`src/rtl/rr_arb8_enc.sv`:
```
// rr_arb8_enc: 8-line round-robin arbiter with one-hot grant and 3-bit encoded index.
// Optional owner hold limit with preemption when RR_ARB8_TIMEOUT_EN is defined.
`default_nettype none

module rr_arb8_enc #(
   parameter int MAX_HOLD = 16
) (
   input  logic       clk,
   input  logic       rst,
   input  logic [7:0] req,
   output logic [7:0] gnt,
   output logic [2:0] gnt_idx,
   output logic       gnt_vld,
   output logic       preempt
);

   typedef enum logic [0:0] {
      IDLE = 1'b0,
      BUSY = 1'b1
   } state_t;

   state_t     state_q, state_d;
   logic [7:0] gnt_q, gnt_d;
   logic [2:0] last_q, last_d;
   logic [2:0] owner;
   logic [7:0] arb_req;
   logic       do_arb;
   logic       found;
   logic [2:0] win;

   if (MAX_HOLD < 2 || MAX_HOLD > 255) begin : g_bad_max_hold
      $error("rr_arb8_enc: MAX_HOLD must be in 2..255");
   end

`ifdef RR_ARB8_TIMEOUT_EN
   localparam logic [7:0] HOLD_LAST = 8'(MAX_HOLD - 1);
   logic [7:0] hold_q, hold_d;
   logic       preempt_q, preempt_d;
`endif

   // Owner index follows the same OR encoding as the downstream 8-to-3 encoder.
   assign owner   = {gnt_q[4] | gnt_q[5] | gnt_q[6] | gnt_q[7],
                     gnt_q[2] | gnt_q[3] | gnt_q[6] | gnt_q[7],
                     gnt_q[1] | gnt_q[3] | gnt_q[5] | gnt_q[7]};
   assign gnt     = gnt_q;
   assign gnt_idx = owner;
   assign gnt_vld = |gnt_q;

   always_comb begin
      state_d = state_q;
      gnt_d   = gnt_q;
      last_d  = last_q;
      arb_req = req;
      do_arb  = 1'b0;
      found   = 1'b0;
      win     = 3'd0;
`ifdef RR_ARB8_TIMEOUT_EN
      hold_d    = hold_q;
      preempt_d = 1'b0;
`endif
      case (state_q)
         IDLE: do_arb = |req;
         BUSY: begin
            if (!req[owner]) begin
               do_arb = 1'b1;
`ifdef RR_ARB8_TIMEOUT_EN
            end else if (hold_q == HOLD_LAST) begin
               do_arb         = 1'b1;
               arb_req[owner] = 1'b0;
               preempt_d      = 1'b1;
            end else begin
               hold_d = hold_q + 8'd1;
`endif
            end
         end
         default: state_d = IDLE;
      endcase

      // Scan starts one past the last winner and wraps modulo 8.
      for (int i = 1; i <= 8; i++) begin
         if (!found && arb_req[last_q + 3'(i)]) begin
            found = 1'b1;
            win   = last_q + 3'(i);
         end
      end

      if (do_arb) begin
         if (found) begin
            state_d = BUSY;
            gnt_d   = 8'b1 << win;
            last_d  = win;
`ifdef RR_ARB8_TIMEOUT_EN
            hold_d  = 8'd0;
         end else if (preempt_d) begin
            hold_d  = 8'd0;
`endif
         end else begin
            state_d = IDLE;
            gnt_d   = 8'h00;
         end
      end
   end

   always_ff @(posedge clk or posedge rst) begin
      if (rst) begin
         state_q <= IDLE;
         gnt_q   <= 8'h00;
         last_q  <= 3'd7;
      end else begin
         state_q <= state_d;
         gnt_q   <= gnt_d;
         last_q  <= last_d;
      end
   end

`ifdef RR_ARB8_TIMEOUT_EN
   always_ff @(posedge clk or posedge rst) begin
      if (rst) begin
         hold_q    <= 8'd0;
         preempt_q <= 1'b0;
      end else begin
         hold_q    <= hold_d;
         preempt_q <= preempt_d;
      end
   end

   assign preempt = preempt_q;
`else
   assign preempt = 1'b0;
`endif

endmodule

`default_nettype wire

```
`config.mk`:
```
export PLATFORM = asap7
export DESIGN_NAME = rr_arb8_enc
export DESIGN_NICKNAME = d
export VERILOG_FILES = /design/src/rtl/rr_arb8_enc.sv
export SDC_FILE = /design/constraint.sdc
export NUM_CORES = 1
export LEC_CHECK = 0
export ABC_AREA = 1
export BUFFER_PORTS_ARGS = -buffer_cell BUFx2_ASAP7_75t_R
export CAP_MARGIN = 20
export CORE_MARGIN = 3
export CORE_UTILIZATION = 50
export CORNER = WC
export CTS_CLUSTER_SIZE = 8
export DETAILED_ROUTE_END_ITERATION = 12
export PLACE_DENSITY = 0.71
export SYNTH_ARGS = -nofsm -noshare
export SYNTH_HDL_FRONTEND = slang
export SYNTH_SLANG_ARGS = --single-unit
```
`constraint.sdc`:
```
# times in ps, capacitances in fF
create_clock -name clk -period 870 [get_ports clk]
set_clock_uncertainty 5 [all_clocks]
set_input_delay 130.5 -clock clk [delete_from_list [all_inputs] [get_ports clk]]
set_output_delay 130.5 -clock clk [all_outputs]
set_load 2 [all_outputs]
```
`asap7_excerpts/config.mk`:
```
# Some lines of asap7/config.mk
# The design's config.mk overrides what is set with ?=.
export DONT_USE_CELLS          = *x1p*_ASAP7* *xp*_ASAP7*
export DONT_USE_CELLS          += SDF* ICG*
export PLACE_DENSITY ?= 0.60
export MIN_ROUTING_LAYER       ?= M2
export MIN_CLK_ROUTING_LAYER   ?= M4
export MAX_ROUTING_LAYER       ?= M7
```
`asap7_excerpts/tech.lef`:
```
# Some lines of asap7/lef/asap7_tech_1x_201209.lef
LAYER M1
  TYPE ROUTING ;
  DIRECTION VERTICAL ;
  PITCH 0.036 ;
  WIDTH 0.018 ;
END M1
LAYER M2
  TYPE ROUTING ;
  DIRECTION HORIZONTAL ;
  WIDTH 0.018 ;
  PITCH 0.045 0.036 ;
END M2
LAYER M3
  TYPE ROUTING ;
  DIRECTION VERTICAL ;
  PITCH 0.036 ;
  WIDTH 0.018 ;
END M3
LAYER M4
  TYPE ROUTING ;
  DIRECTION HORIZONTAL ;
  PITCH 0.048 ;
  WIDTH 0.024 ;
END M4
LAYER M5
  TYPE ROUTING ;
  DIRECTION VERTICAL ;
  PITCH 0.048 ;
  WIDTH 0.024 ;
END M5
LAYER M6
  TYPE ROUTING ;
  DIRECTION HORIZONTAL ;
  PITCH 0.064 ;
  WIDTH 0.032 ;
END M6
LAYER M7
  TYPE ROUTING ;
  DIRECTION VERTICAL ;
  PITCH 0.064 ;
  WIDTH 0.032 ;
  TYPE ROUTING ;
  DIRECTION VERTICAL ;
END M7
# Some lines of asap7/lef/asap7sc7p5t_28_R_1x_220121a.lef
SITE asap7sc7p5t
  CLASS CORE ;
  SIZE 0.054 BY 0.270 ;
END asap7sc7p5t
```
`asap7_excerpts/setRC.tcl`:
```
# Some lines of asap7/setRC.tcl
# Resistance in kohm and capacitance in fF, per um of wire. Final timing uses extracted values instead.
set_layer_rc -layer M2 -resistance 4.62311E-02 -capacitance 1.84542E-01
set_layer_rc -layer M3 -resistance 3.63251E-02 -capacitance 1.53955E-01
set_layer_rc -layer M4 -resistance 2.03083E-02 -capacitance 1.89434E-01
set_layer_rc -layer M5 -resistance 1.93005E-02 -capacitance 1.71593E-01
set_layer_rc -layer M6 -resistance 1.18619E-02 -capacitance 1.76146E-01
set_layer_rc -layer M7 -resistance 1.25311E-02 -capacitance 1.47030E-01
set_wire_rc -signal -resistance 3.23151E-02 -capacitance 1.73323E-01
set_wire_rc -clock -resistance 5.13971E-02 -capacitance 1.44549E-01
```
`asap7_excerpts/cells.lib`:
```
/* An excerpt, not the whole library; the values are those that the flow read. It holds, for a
   selection of cell families, the type with the most instances after synthesis of run 1. Some cells
   of the worst setup path after layout of run 1 are included. Some of that path's arcs have their
   delay table, with only the index points near the path's slews and loads. Of an arc's conditions,
   only those that set its delay on the path are kept. All files have the units and conditions of
   the first. Other cells, attributes and tables are omitted. */
/* asap7/lib/NLDM/asap7sc7p5t_AO_RVT_SS_nldm_211120.lib.gz */
library (asap7sc7p5t_AO_RVT_SS_nldm_211120) {
  delay_model : table_lookup;
  capacitive_load_unit (1,ff);
  leakage_power_unit : "1pW";
  time_unit : "1ps";
  voltage_unit : "1V";
  input_threshold_pct_fall : 50;
  input_threshold_pct_rise : 50;
  nom_temperature : 100;
  nom_voltage : 0.63;
  output_threshold_pct_fall : 50;
  output_threshold_pct_rise : 50;
  slew_lower_threshold_pct_fall : 10;
  slew_lower_threshold_pct_rise : 10;
  slew_upper_threshold_pct_fall : 90;
  slew_upper_threshold_pct_rise : 90;
  operating_conditions (PVT_0P63V_100C) {
    process : 1;
    temperature : 100;
    voltage : 0.63;
  }
  lu_table_template (delay_template_7x7_x1) {
    variable_1 : input_net_transition;
    variable_2 : total_output_net_capacitance;
  }
  cell (AOI21x1_ASAP7_75t_R) {
    area : 0.11664;
    pin (Y) {
      direction : output;
      function : "(!A1 * !B) + (!A2 * !B)";
      timing () {
        related_pin : "A1";
        timing_sense : negative_unate;
        timing_type : combinational;
        cell_rise (delay_template_7x7_x1) {
          index_1 ("20, 40");
          index_2 ("1.44, 2.88, 5.76");
          values ( \
            "22.9073, 32.2839, 50.7573", \
            "27.2015, 37.0366, 55.6323" \
          );
        }
      }
    }
    pin (A1) {
      direction : input;
      capacitance : 1.02945;
    }
    pin (A2) {
      direction : input;
      capacitance : 0.885352;
    }
    pin (B) {
      direction : input;
      capacitance : 1.06635;
    }
  }
}
/* asap7/lib/NLDM/asap7sc7p5t_INVBUF_RVT_SS_nldm_220122.lib.gz */
library (asap7sc7p5t_INVBUF_RVT_SS_nldm_211120) {
  cell (INVx1_ASAP7_75t_R) {
    area : 0.04374;
    leakage_power () {
      value : 707.158;
    }
    pin (Y) {
      direction : output;
      function : "!A";
    }
    pin (A) {
      direction : input;
      capacitance : 0.578766;
    }
  }
}
/* asap7/lib/NLDM/asap7sc7p5t_OA_RVT_SS_nldm_211120.lib.gz */
library (asap7sc7p5t_OA_RVT_SS_nldm_211120) {
  lu_table_template (delay_template_7x7_x1) {
    variable_1 : input_net_transition;
    variable_2 : total_output_net_capacitance;
  }
  cell (OAI21x1_ASAP7_75t_R) {
    area : 0.11664;
    pin (Y) {
      direction : output;
      function : "(!A1 * !A2) + (!B)";
      timing () {
        related_pin : "B";
        timing_sense : negative_unate;
        timing_type : combinational;
        when : "(!A1 * A2)";
        cell_fall (delay_template_7x7_x1) {
          index_1 ("80, 160");
          index_2 ("0.72, 1.44, 2.88");
          values ( \
            "27.8851, 33.9448, 43.7124", \
            "37.1255, 45.199, 58.4517" \
          );
        }
      }
    }
    pin (A1) {
      direction : input;
      capacitance : 1.02824;
    }
    pin (A2) {
      direction : input;
      capacitance : 0.874367;
    }
    pin (B) {
      direction : input;
      capacitance : 1.16756;
    }
  }
}
/* asap7/lib/NLDM/asap7sc7p5t_SIMPLE_RVT_SS_nldm_211120.lib.gz */
library (asap7sc7p5t_SIMPLE_RVT_SS_nldm_211120) {
  lu_table_template (delay_template_7x7_x1) {
    variable_1 : input_net_transition;
    variable_2 : total_output_net_capacitance;
  }
  cell (NAND2x1_ASAP7_75t_R) {
    area : 0.08748;
    leakage_power () {
      value : 1019.9;
    }
    pin (Y) {
      direction : output;
      function : "(!A) + (!B)";
    }
    pin (A) {
      direction : input;
      capacitance : 0.924899;
    }
    pin (B) {
      direction : input;
      capacitance : 0.924444;
    }
  }
  cell (NAND2x2_ASAP7_75t_R) {
    area : 0.1458;
    pin (Y) {
      direction : output;
      function : "(!A) + (!B)";
      timing () {
        related_pin : "B";
        timing_sense : negative_unate;
        timing_type : combinational;
        cell_rise (delay_template_7x7_x1) {
          index_1 ("20, 40, 80");
          index_2 ("2.88, 5.76");
          values ( \
            "22.496, 32.0957", \
            "29.5775, 39.4848", \
            "39.5017, 52.8463" \
          );
        }
      }
    }
    pin (A) {
      direction : input;
      capacitance : 1.79122;
    }
    pin (B) {
      direction : input;
      capacitance : 1.91095;
    }
  }
  cell (NOR2x1_ASAP7_75t_R) {
    area : 0.08748;
    leakage_power () {
      value : 1352.53;
    }
    pin (Y) {
      direction : output;
      function : "(!A * !B)";
    }
    pin (A) {
      direction : input;
      capacitance : 0.940205;
    }
    pin (B) {
      direction : input;
      capacitance : 0.955654;
    }
  }
  cell (NOR2x2_ASAP7_75t_R) {
    area : 0.1458;
    pin (Y) {
      direction : output;
      function : "(!A * !B)";
      timing () {
        related_pin : "A";
        timing_sense : negative_unate;
        timing_type : combinational;
        cell_fall (delay_template_7x7_x1) {
          index_1 ("40, 80, 160");
          index_2 ("1.44, 2.88, 5.76");
          values ( \
            "23.4837, 28.217, 35.8655", \
            "32.3433, 38.6908, 49.063", \
            "44.9581, 53.5705, 68.2918" \
          );
        }
      }
    }
    pin (A) {
      direction : input;
      capacitance : 1.81013;
    }
    pin (B) {
      direction : input;
      capacitance : 1.92722;
    }
  }
  cell (XOR2x2_ASAP7_75t_R) {
    area : 0.16038;
    pin (Y) {
      direction : output;
      function : "(A * !B) + (!A * B)";
      timing () {
        related_pin : "B";
        timing_sense : negative_unate;
        timing_type : combinational;
        when : "A";
        cell_rise (delay_template_7x7_x1) {
          index_1 ("80, 160");
          index_2 ("5.76, 11.52, 23.04");
          values ( \
            "86.1243, 105.15, 142.285", \
            "100.182, 119.226, 156.364" \
          );
        }
      }
    }
    pin (A) {
      direction : input;
      capacitance : 0.847255;
    }
    pin (B) {
      direction : input;
      capacitance : 0.901156;
    }
  }
}
```
# Word-level counts from Yosys, hierarchy flattened
# Index checks and enable logic that the tools add are counted.
# W data, S select, Z words.
# word_totals
regBits	12
input_bits	10
# classes
n_addsub	7
order_cmp	9
n_shift	1
mux	38
bitwise	10
reduce_logical	17
# op_table
op	count
$lt A3 B4 Y1 const B	9
$bmux W1 S3	9
$mux W3	8
$mux W1	19
$reduce_or A8 Y1	2
$add A3 B3 Y3 const B	4
$or A1 B1 Y1	9
$mux W8	1
$shl A1 B3 Y8 const A	1
$logic_and A1 B1 Y1	7
$logic_not A1 Y1	7
$add A3 B2 Y3 const B	2
$add A3 B1 Y3 const B	1
$pmux W1 S2	1
$reduce_and A2 Y1	1
$not A1 Y1	1

# Depth between registers and ports, before layout
# Gate-level depths: netlist of run 1.
# depth
depth_word	27
depth_mapped	19
ltp_nobuf	17

# Least setup slack after synthesis of run 1
# OpenSTA, ideal clock, no wires.
# synth_timing
path_kind	flip-flop to flip-flop
start	register last_q[0]
end	register gnt_q[4] (netlist: gnt[4])
setup_ps	37.4
t_arrival_ps	611.2
t_required_ps	827.6
slack_ps	216.4
path_stages_with_launch	16
synth_period_minus_slack_ps	653.6
cell_sequence	DFFASRHQNx1 -> BUFx6f -> BUFx4f -> NAND2x1 -> XOR2x2 -> AOI21x1 -> NOR2x2 -> NAND3x2 -> NOR2x2 -> NAND3x2 -> NOR2x2 -> NAND2x2 -> OA21x2 -> BUFx6f -> NAND2x2 -> OAI21x1
# synth_between
elab_chain_len	27
# synth_rtl
element	line_no	text
from (decl)	24	logic [2:0] last_q, last_d;
from (signal assigned)	112	last_q <= last_d;
$add A3 B1 Y3	81, 83	
$bmux W1 S3	81	if (!found && arb_req[last_q + 3'(i)]) begin
$mux W1 (implied by the code)	81	
$mux W1	81	
$logic_not A1 Y1	81	
$logic_and A1 B1 Y1	81	
$mux W1	81	
$logic_not A1 Y1	81	
[... 11 more ...]	--	
$logic_not A1 Y1	81	
$logic_and A1 B1 Y1	81	
$mux W1	81	
$logic_not A1 Y1	81	
$logic_and A1 B1 Y1	81	
$mux W3	81	
$shl A1 B3 Y8	90	gnt_d = 8'b1 << win;
$mux W8 *	88	if (found) begin
to (signal assigned)	111	gnt_q <= gnt_d;
to (decl)	23	logic [7:0] gnt_q, gnt_d;
# Mark *: on every way between the ends. The rest lies on a longest branch, timed or not. The select of a mux whose other input is x is not followed.
# A chain may end at the register's enable or synchronous reset.

# Worst setup path after layout of run 1
# layout_timing
start	register last_q[1]
end	register gnt_q[4] (netlist: gnt[4])
# The elaborated chain is that of the path after synthesis.

# Use of the excerpt's cells after synthesis of run 1
# synth_cells_by_type
lib_cell	count	area_um2
NOR2x1	48	4.199
NAND2x1	41	3.587
INVx1	30	1.312
OAI21x1	26	3.033
AOI21x1	18	2.100
XOR2x2	4	0.642
NAND2x2	4	0.583
NOR2x2	4	0.583
types not in the excerpt (21)	100	15.309
all cells	275	31.347

# Worst setup path after layout of run 1, arc by arc
# With extracted wires. A load is pins plus wire; the timer also models wire resistance, so a delay can differ from the table's value at that load.
# layout_launch
path_kind	flip-flop to flip-flop
launch_clk_at_ps	58.9
# layout_path_arcs
lib_cell	arc	edge_in_out	wire_delay_in_ps	input_slew_ps	fanout	output_load_fF	cell_delay_ps	out_arrival_ps
DFFASRHQNx1	CLK -> QN	rise -> fall	0.0	32.0	11	11.37	165.3	224.2
XOR2x2	B -> Y	fall -> rise	0.9	143.8	12	14.95	125.9	351.1
OAI21x1	B -> Y	rise -> fall	2.8	121.3	1	1.07	36.1	389.9
AOI21x1	A1 -> Y	fall -> rise	0.1	39.1	2	2.56	34.5	424.5
NOR2x2	A -> Y	rise -> fall	0.2	50.1	4	5.52	38.4	463.1
NAND3x2	A -> Y	fall -> rise	0.3	42.2	4	6.06	43.0	506.4
NOR2x2	B -> Y	rise -> fall	0.6	63.8	4	6.16	42.5	549.5
NAND3x2	A -> Y	fall -> rise	0.3	46.1	4	5.97	44.2	594.0
NOR2x2	B -> Y	rise -> fall	0.5	69.2	2	2.94	33.0	627.5
NAND2x2	B -> Y	fall -> rise	0.2	39.3	3	3.48	31.2	658.9
OA21x2	B -> Y	rise -> rise	0.5	39.0	7	8.04	63.0	722.4
NAND2x2	B -> Y	rise -> fall	0.7	67.4	5	6.03	38.0	761.1
OAI21x1	A1 -> Y	fall -> rise	0.6	45.7	1	0.74	26.1	787.7
# layout_path_end
t_arrival_ps	787.8
t_required_ps	894.8
slack_ps	107.0

==> reports/metrics.yaml, run 1 <==
mostFrequentLayoutCells: "48 x NOR2x1, 41 x NAND2x1, 30 x INVx1"
port_buffers: 21
htreeDepth: 1
insertion_delay_ps: 59
drive_above_1_share: 0.199
synth-main-ff-cell: "DFFASRHQNx1"
clk_path_buf_depth: 2
synth_area_leaders: "DFFASRHQNx1 15%, NOR2x1 13%, NAND2x1 11%"
coreArea_sq_um: 59.6
critPathCaptureType: "flip-flop"
cpPeakStageDelay_ps: 165
crit_fanout: 12
maxSlewViolCount: 0
slowest_stage: "DFFASRHQNx1"
layout_commonest_cell: "NOR2x1"
cpMostUsedCell: "NOR2x2"
dieArea_sq_um: 194
root_buffer: "BUFx2"
syn_area_sq_um: 31.3
initial_core_util: 0.526
wl_um: 619
slew_headroom: 0.422
dp_hpwl_um: 533
cts_resized: 0
grt_first_pass_wirelength_um: 995
preCtsSetupSlack_ps: 104
yosysWarnings: 1
clkTransAtPathRegs_ps: 33
grt_pass1_vias: 2120
die_h_um: 13.9
dr.pass1.iters: 3
worstPathCellList: "XOR2x2, OAI21x1, AOI21x1, NOR2x2, NAND3x2, NOR2x2, NAND3x2, NOR2x2, NAND2x2, OA21x2, NAND2x2, OAI21x1"
area_delta_synth_final_pct: 8.19
cp.required_ps: 895
numCtsBuffers: 3
fin_area_sq_um: 33.9
ys_async_sr_fraction: 1.00
cp_data_arrival_time_ps: 788
synth_area_leader_cell: "DFFASRHQNx1"
drc: 0
avgSynthCellArea_sq_um: 0.114
yosys.cell_types.count: 29
cts_setup_buffers: 0
rows: 28
period_share: 0.877
avgViaCountPerCell: 6.35
grt_setup_unrepaired: "no"
grt_usage: 0.0385
status: "complete, no violations"
wl_per_cell_um: 1.73
overflow: 0
max_freq_ghz: 1.31
fin_crit_ps: 763
max_cap_viol_count: 0
tns_ps: 0
cts_sinks: 12
synth_cells: 275
grt_max_degree: 18
ys_seq_elements: 12
ff2ff_setup_slack_ps: 107
num_io_pins: 23
start_kind: "flip-flop"
yosysSeqAreaShare: 0.145
drtAntennaViolNets: 0
nNetsFinal: 313
final_core_util: 0.569
setup-violations-final: 0
setup_ws_ps: 107
cts_hold_buf: 0
initialDrtViolationCount: 32
diodes: 0
final-hold-violation-count: 0
synth_top_area_frac: 0.145
die_w_um: 13.9
crit_type: "reg2reg"
gp_congestion: 0.551
fillers: 355
min_path_type: "in2async"
num_vias: 2266
cts_tree: "done"
post_dp_cell_area_sq_um: 33.7
tightest_slew_ps: 185
==> cells by family (layout without fill, tap and decap cells) <==
| family | Yosys count | count (layout) | share of synthesized area |
|---|---|---|---|
| buf+inv | 47 | 62 | 0.101 |
| compound gates | 61 | 61 | 0.213 |
| flops | 12 | 12 | 0.145 |
| simple gates | 147 | 147 | 0.507 |
| xor+xnor | 6 | 6 | 0.0307 |
| other cells | 2 | 13 | 0.00279 |
==> final timing paths <==
path                                       startpoint                    end  cells past startpoint
max in group asynchronous                         rst  last_q[0]$_DFFE_PP1P_                      2
worst min-delay path                              rst     gnt[1]$_DFFE_PP0P_                      2
worst min register to register     gnt[0]$_DFFE_PP0P_     gnt[0]$_DFFE_PP0P_                      3
worst max register to register  last_q[1]$_DFFE_PP1P_     gnt[4]$_DFFE_PP0P_                     12
worst max-delay path            last_q[1]$_DFFE_PP1P_     gnt[4]$_DFFE_PP0P_                     12
min in group clk                   gnt[0]$_DFFE_PP0P_     gnt[0]$_DFFE_PP0P_                      3
==> area by class of cell <==
type | count | area (sq um) | area share
multi-input combinational | 214 | 23.5 | 0.694
sequential | 12 | 4.55 | 0.134
timing repair buffer | 25 | 1.82 | 0.0537
tap | 56 | 1.63 | 0.0482
inverter | 34 | 1.57 | 0.0464
tie | 13 | 0.569 | 0.0168
clock buffer | 3 | 0.219 | 0.00645
==> registers in the layout, summed over array words and instances (netlist names) <==
name / count
state_q: 1
last_q: 3
gnt: 8
==> metrics by stage <==
step	std cells	hold WS, ps
6_report	357	101
5_1_grt	357	104
4_1_cts	357	103
3_5_place_dp	354	113
3_3_place_gp	354	111
2_1_floorplan	286	102
==> per-layer routing <==
layer  vias up  global-route usage  wire [um]
M7           -                   0          0
M6           0                   0          0
M5           0             0.00557         14
M4          22              0.0150         57
M3          91              0.0796        309
M2        1233              0.0846        237
M1         920                   -          -
==> synthesized netlist by cell type, types with 2 or more instances <==
cell type,n
NOR2x1,48
NAND2x1,41
INVx1,30
OAI21x1,26
NAND3x1,19
AOI21x1,18
AO21x1,12
DFFASRHQNx1,12
NOR3x1,10
AND2x2,7
AND3x1,5
OA21x2,5
OR3x1,5
BUFx6f,4
NAND2x2,4
NOR2x2,4
XOR2x2,4
BUFx2,3
BUFx4f,3
INVx2,3
BUFx3,2
NAND3x2,2
XNOR2x2,2
==> worst max-delay path: cells and delay by family, from the launching register on <==
family	cells	cell delay, ps
AND/OR/NAND/NOR	7	270
flip-flops	1	165
AO/OA/AOI/OAI	4	160
XOR/XNOR	1	126
Power of run 1 is left out: the tool's default activity adds up to more than one toggle a clock period on the data nets, which glitch-free logic cannot reach.
==> inputs of run 2 (changes only) <==
--- a/config.mk
+++ b/config.mk
@@ -11,6 +11,7 @@
 export CORE_MARGIN = 3
 export CORE_UTILIZATION = 50
 export CORNER = WC
+export CTS_BUF_LIST = BUFx4_ASAP7_75t_R
 export CTS_CLUSTER_SIZE = 8
 export DETAILED_ROUTE_END_ITERATION = 12
 export PLACE_DENSITY = 0.71
==> run 2 against run 1 <==
  * Via count increased by 0.97%
  * Clock-buffer cell count unchanged
  * Highest routed layer unchanged
  * Critical path depth increased by 2
==> reports/metrics.yaml, run 2 (same netlist as run 1, synthesis figures left out) <==
die_h_um: 13.9
maxSlewViolCount: 0
crit_family: "simple AND/OR/NAND/NOR gates"
stdcell_count: 357
nNetsFinal: 313
grt_max_degree: 18
whs_ps: 97.2
max_freq_ghz: 1.31
num_vias: 2288
critPathCaptureType: "flip-flop"
cts_setup_buffers: 0
dieArea_sq_um: 194
final-hold-violation-count: 0
clkTransAtPathRegs_ps: 24
coreArea_sq_um: 59.6
avgViaCountPerCell: 6.41
layout_commonest_cell: "NOR2x1"
worstPathCellList: "BUFx2, NAND2x1, AO21x1, NAND2x1, AND2x2, NOR2x1, INVx2, NOR2x2, NAND3x2, NOR2x2, NAND2x2, OA21x2, NAND2x2, OAI21x1"
crit_fanout: 17
wl_m2_um: 236
fillers: 354
grt_usage: 0.0385
htreeDepth: 1
insertion_delay_ps: 68
root_buffer: "BUFx4"
fin_crit_ps: 763
tns_ps: 0
min_path_type: "in2async"
cp.required_ps: 903
wl_um: 619
max_cap_viol_count: 0
multiInputGateArea_sq_um: 23.5
clk_path_buf_depth: 2
cp_data_arrival_time_ps: 797
drtAntennaViolNets: 0
initialDrtViolationCount: 43
cts_sinks: 12
mostFrequentLayoutCells: "48 x NOR2x1, 41 x NAND2x1, 30 x INVx1"
period_share: 0.877
tightest_slew_ps: 184
cts_tree: "done"
wl_m3_um: 309
grt_setup_unrepaired: "no"
diodes: 0
area_delta_synth_final_pct: 8.47
dr_wl_m4_um: 59
num_io_pins: 23
gp_congestion: 0.551
start_kind: "flip-flop"
cts_hold_buf: 0
seqCellArea_sq_um: 4.55
largest_reg_flops: 8
cts_resized: 0
final_core_util: 0.570
initial_core_util: 0.526
overflow: 0
slew_headroom: 0.424
wl_per_cell_um: 1.73
drc: 0
crit_buf_inv: 2
port_buffers: 21
die_w_um: 13.9
crit_type: "reg2reg"
numCtsBuffers: 3
dr.pass1.iters: 2
top_layer: "M5"
rows: 28
grt_pass1_vias: 2116
grt_first_pass_wirelength_um: 994
drive_above_1_share: 0.199
setup-violations-final: 0
post-place-cells: 354
cpPeakStageDelay_ps: 124
slowest_stage: "DFFASRHQNx1"
dp_hpwl_um: 533
status: "complete, no violations"
==> run 2: area by class of cell <==
class | count | share of cell area
clock buffers | 3 | 0.00901
inverters | 34 | 0.0463
multi-input cells | 214 | 0.693
flip-flops and latches | 12 | 0.134
well taps | 56 | 0.0480
tie cells | 13 | 0.0167
repair buffers | 25 | 0.0536
==> run 2: worst paths after layout <==
check | to | depth (start not counted) | slack [ps] | from
max in group asynchronous | last_q[1]$_DFFE_PP1P_ | 2 | 682 | rst
worst max register to register | gnt[4]$_DFFE_PP0P_ | 14 | 107 | last_q[0]$_DFFE_PP1P_
worst min-delay path | gnt[1]$_DFFE_PP0P_ | 2 | 97 | rst
min in group clk | gnt[0]$_DFFE_PP0P_ | 3 | 115 | gnt[0]$_DFFE_PP0P_
worst min register to register | gnt[0]$_DFFE_PP0P_ | 3 | 115 | gnt[0]$_DFFE_PP0P_
worst max-delay path | gnt[4]$_DFFE_PP0P_ | 14 | 107 | last_q[0]$_DFFE_PP1P_
==> run 2: routing by layer <==
layer | global-route usage | up-vias
M4 | 0.0150 | 22
M1 | - | 920
M6 | 0 | 0
M7 | 0 | -
M2 | 0.0846 | 1244
M3 | 0.0796 | 102
M5 | 0.00557 | 0
==> run 2: stage by stage <==
stage,cell area [sq um],setup WS [ps]
floorplan,31.8,216
detailed placement,33.7,104
finish,34.0,107
global route,34.0,71.3
global placement,33.7,119
CTS,34.0,104
==> run 2: worst register-to-register path: cells and delay by family, from the launching register on <==
family	cells	stage delay [ps]
DFF	1	124
and+or+nand+nor	9	336
buffers and inverters	2	139
AOI/OAI and AO/OA	3	129
Power of run 2 is left out for the same reason.
==> inputs of run 3 (changes only) <==
--- a/config.mk
+++ b/config.mk
@@ -8,13 +8,15 @@
 export ABC_AREA = 1
 export BUFFER_PORTS_ARGS = -buffer_cell BUFx2_ASAP7_75t_R
 export CAP_MARGIN = 20
+export CELL_PAD_IN_SITES_DETAIL_PLACEMENT = 0
+export CELL_PAD_IN_SITES_GLOBAL_PLACEMENT = 1
 export CORE_MARGIN = 3
-export CORE_UTILIZATION = 50
+export CORE_UTILIZATION = 48
 export CORNER = WC
 export CTS_BUF_LIST = BUFx4_ASAP7_75t_R
 export CTS_CLUSTER_SIZE = 8
 export DETAILED_ROUTE_END_ITERATION = 12
-export PLACE_DENSITY = 0.71
+export PLACE_DENSITY_LB_ADDON = 0.1
 export SYNTH_ARGS = -nofsm -noshare
 export SYNTH_HDL_FRONTEND = slang
 export SYNTH_SLANG_ARGS = --single-unit
==> run 3 against run 2 <==
  * Final area increased by 0.56%
  * Cell count increased by 1.1%
  * Die area increased by 2.4%
  * Worst setup slack improved by 12 ps
  * Hold slack improved by 2.5 ps
  * Flip-flop and latch count unchanged
  * Sequential share of layout area decreased by 0.074 points
  * Critical path depth unchanged
  * Via count decreased by 2.2%
  * Global-route usage increased by 0.18 points
  * Critical path type unchanged
  * Critical endpoint unchanged
==> reports/metrics.yaml, run 3 (same netlist as run 1, synthesis figures left out) <==
tns_ps: 0
cts_sinks: 12
wl_um: 639
area_delta_synth_final_pct: 9.07
final-hold-violation-count: 0
cts_resized: 0
num_vias: 2238
nNetsFinal: 314
grt_pass1_vias: 2063
diodes: 0
initialDrtViolationCount: 27
cp.required_ps: 906
insertion_delay_ps: 70
drc: 0
critPathCaptureType: "flip-flop"
die_w_um: 14.1
min_path_type: "in2async"
dp_hpwl_um: 550
initial_core_util: 0.498
critPathLaunch: "last_q[0]$_DFFE_PP1P_"
grt_first_pass_wirelength_um: 1040
regToRegStartpoint: "last_q[0]$_DFFE_PP1P_"
root_buffer: "BUFx4"
setup-violations-final: 0
preCtsSetupSlack_ps: 116
setup_ws_ps: 119
fin_crit_ps: 751
dieArea_sq_um: 198
mostFrequentLayoutCells: "48 x NOR2x1, 41 x NAND2x1, 30 x INVx1"
clkTransAtPathRegs_ps: 27
max_cap_viol_count: 0
numCtsBuffers: 3
avgViaCountPerCell: 6.20
rows: 29
gp_congestion: 0.543
grt_max_degree: 17
drtAntennaViolNets: 0
cp_data_arrival_time_ps: 787
wl_per_cell_um: 1.77
period_share: 0.863
overflow: 0
max_freq_ghz: 1.33
clk_path_buf_depth: 2
grt_setup_unrepaired: "no"
largest_reg_flops: 8
coreArea_sq_um: 63.0
slew_headroom: 0.406
maxSlewViolCount: 0
dr.pass1.iters: 2
cts_setup_buffers: 0
cts_hold_buf: 0
die_h_um: 14.1
drive_above_1_share: 0.205
tightest_slew_ps: 190
htreeDepth: 1
grt_usage: 0.0403
num_io_pins: 23
start_kind: "flip-flop"
cts_tree: "done"
status: "complete, no violations"
crit_type: "reg2reg"
layout_commonest_cell: "NOR2x1"
port_buffers: 21
crit_fanout: 16
run 3: changes by cell type in the layout (fill, tap and decap cells not counted):
cell   delta
BUFx2     +1
INVx2     +1
run 3: final timing paths:
| kind | to | slack (ps) | cells after the start |
|---|---|---|---|
| setup / recovery | gnt[4]$_DFFE_PP0P_ | 119 | 14 |
| hold / removal | gnt[0]$_DFFE_PP0P_ | 100 | 2 |
| setup reg to reg | gnt[4]$_DFFE_PP0P_ | 119 | 14 |
| hold reg to reg | gnt[1]$_DFFE_PP0P_ | 113 | 3 |
| max in group asynchronous | last_q[2]$_DFFE_PP1P_ | 673 | 2 |
| min in group clk | gnt[1]$_DFFE_PP0P_ | 113 | 3 |
run 3: critical path, cell delays in order (launching register included):
cell,delay (ps)
DFFASRHQNx1,129
BUFx2,94
NAND2x1,34
AO21x1,39
NAND2x1,23
AND2x2,36
NOR2x1,44
INVx2,39
NOR2x2,40
NAND3x2,44
NOR2x2,33
NAND2x2,31
OA21x2,63
NAND2x2,38
OAI21x1,25
run 3: cell type report:
class / count / area, sq um
clock buffers: 3 / 0.306
well taps: 58 / 1.69
flip-flops and latches: 12 / 4.55
inverters: 34 / 1.57
fillers: 378 / 28.8
tie cells: 13 / 0.569
clock inverters: 1 / 0.0583
multi-input cells: 214 / 23.5
repair buffers: 26 / 1.90
run 3: metal layers:
layer  vias up  wire length (um)  GRT usage
M6           0                 0          0
M7           -                 0          0
M4          15                67     0.0176
M3          80               299     0.0764
M2        1220               263     0.0942
M1         923                 -          -
M5           0                 8    0.00672
run 3: through the flow:
| step | instance area, sq um | util | instances | hold WS [ps] |
|---|---|---|---|---|
| after CTS | 34.2 | 0.543 | 361 | 97.5 |
| after floorplan | 31.8 | - | 286 | 102 |
| after global placement | 33.8 | 0.537 | 357 | 112 |
| after detailed placement | 33.8 | 0.537 | 357 | 113 |
| after global routing | 34.2 | 0.543 | 361 | 98.0 |
| final | 34.2 | 0.543 | 361 | 99.7 |
Power of run 3 is left out for the same reason.
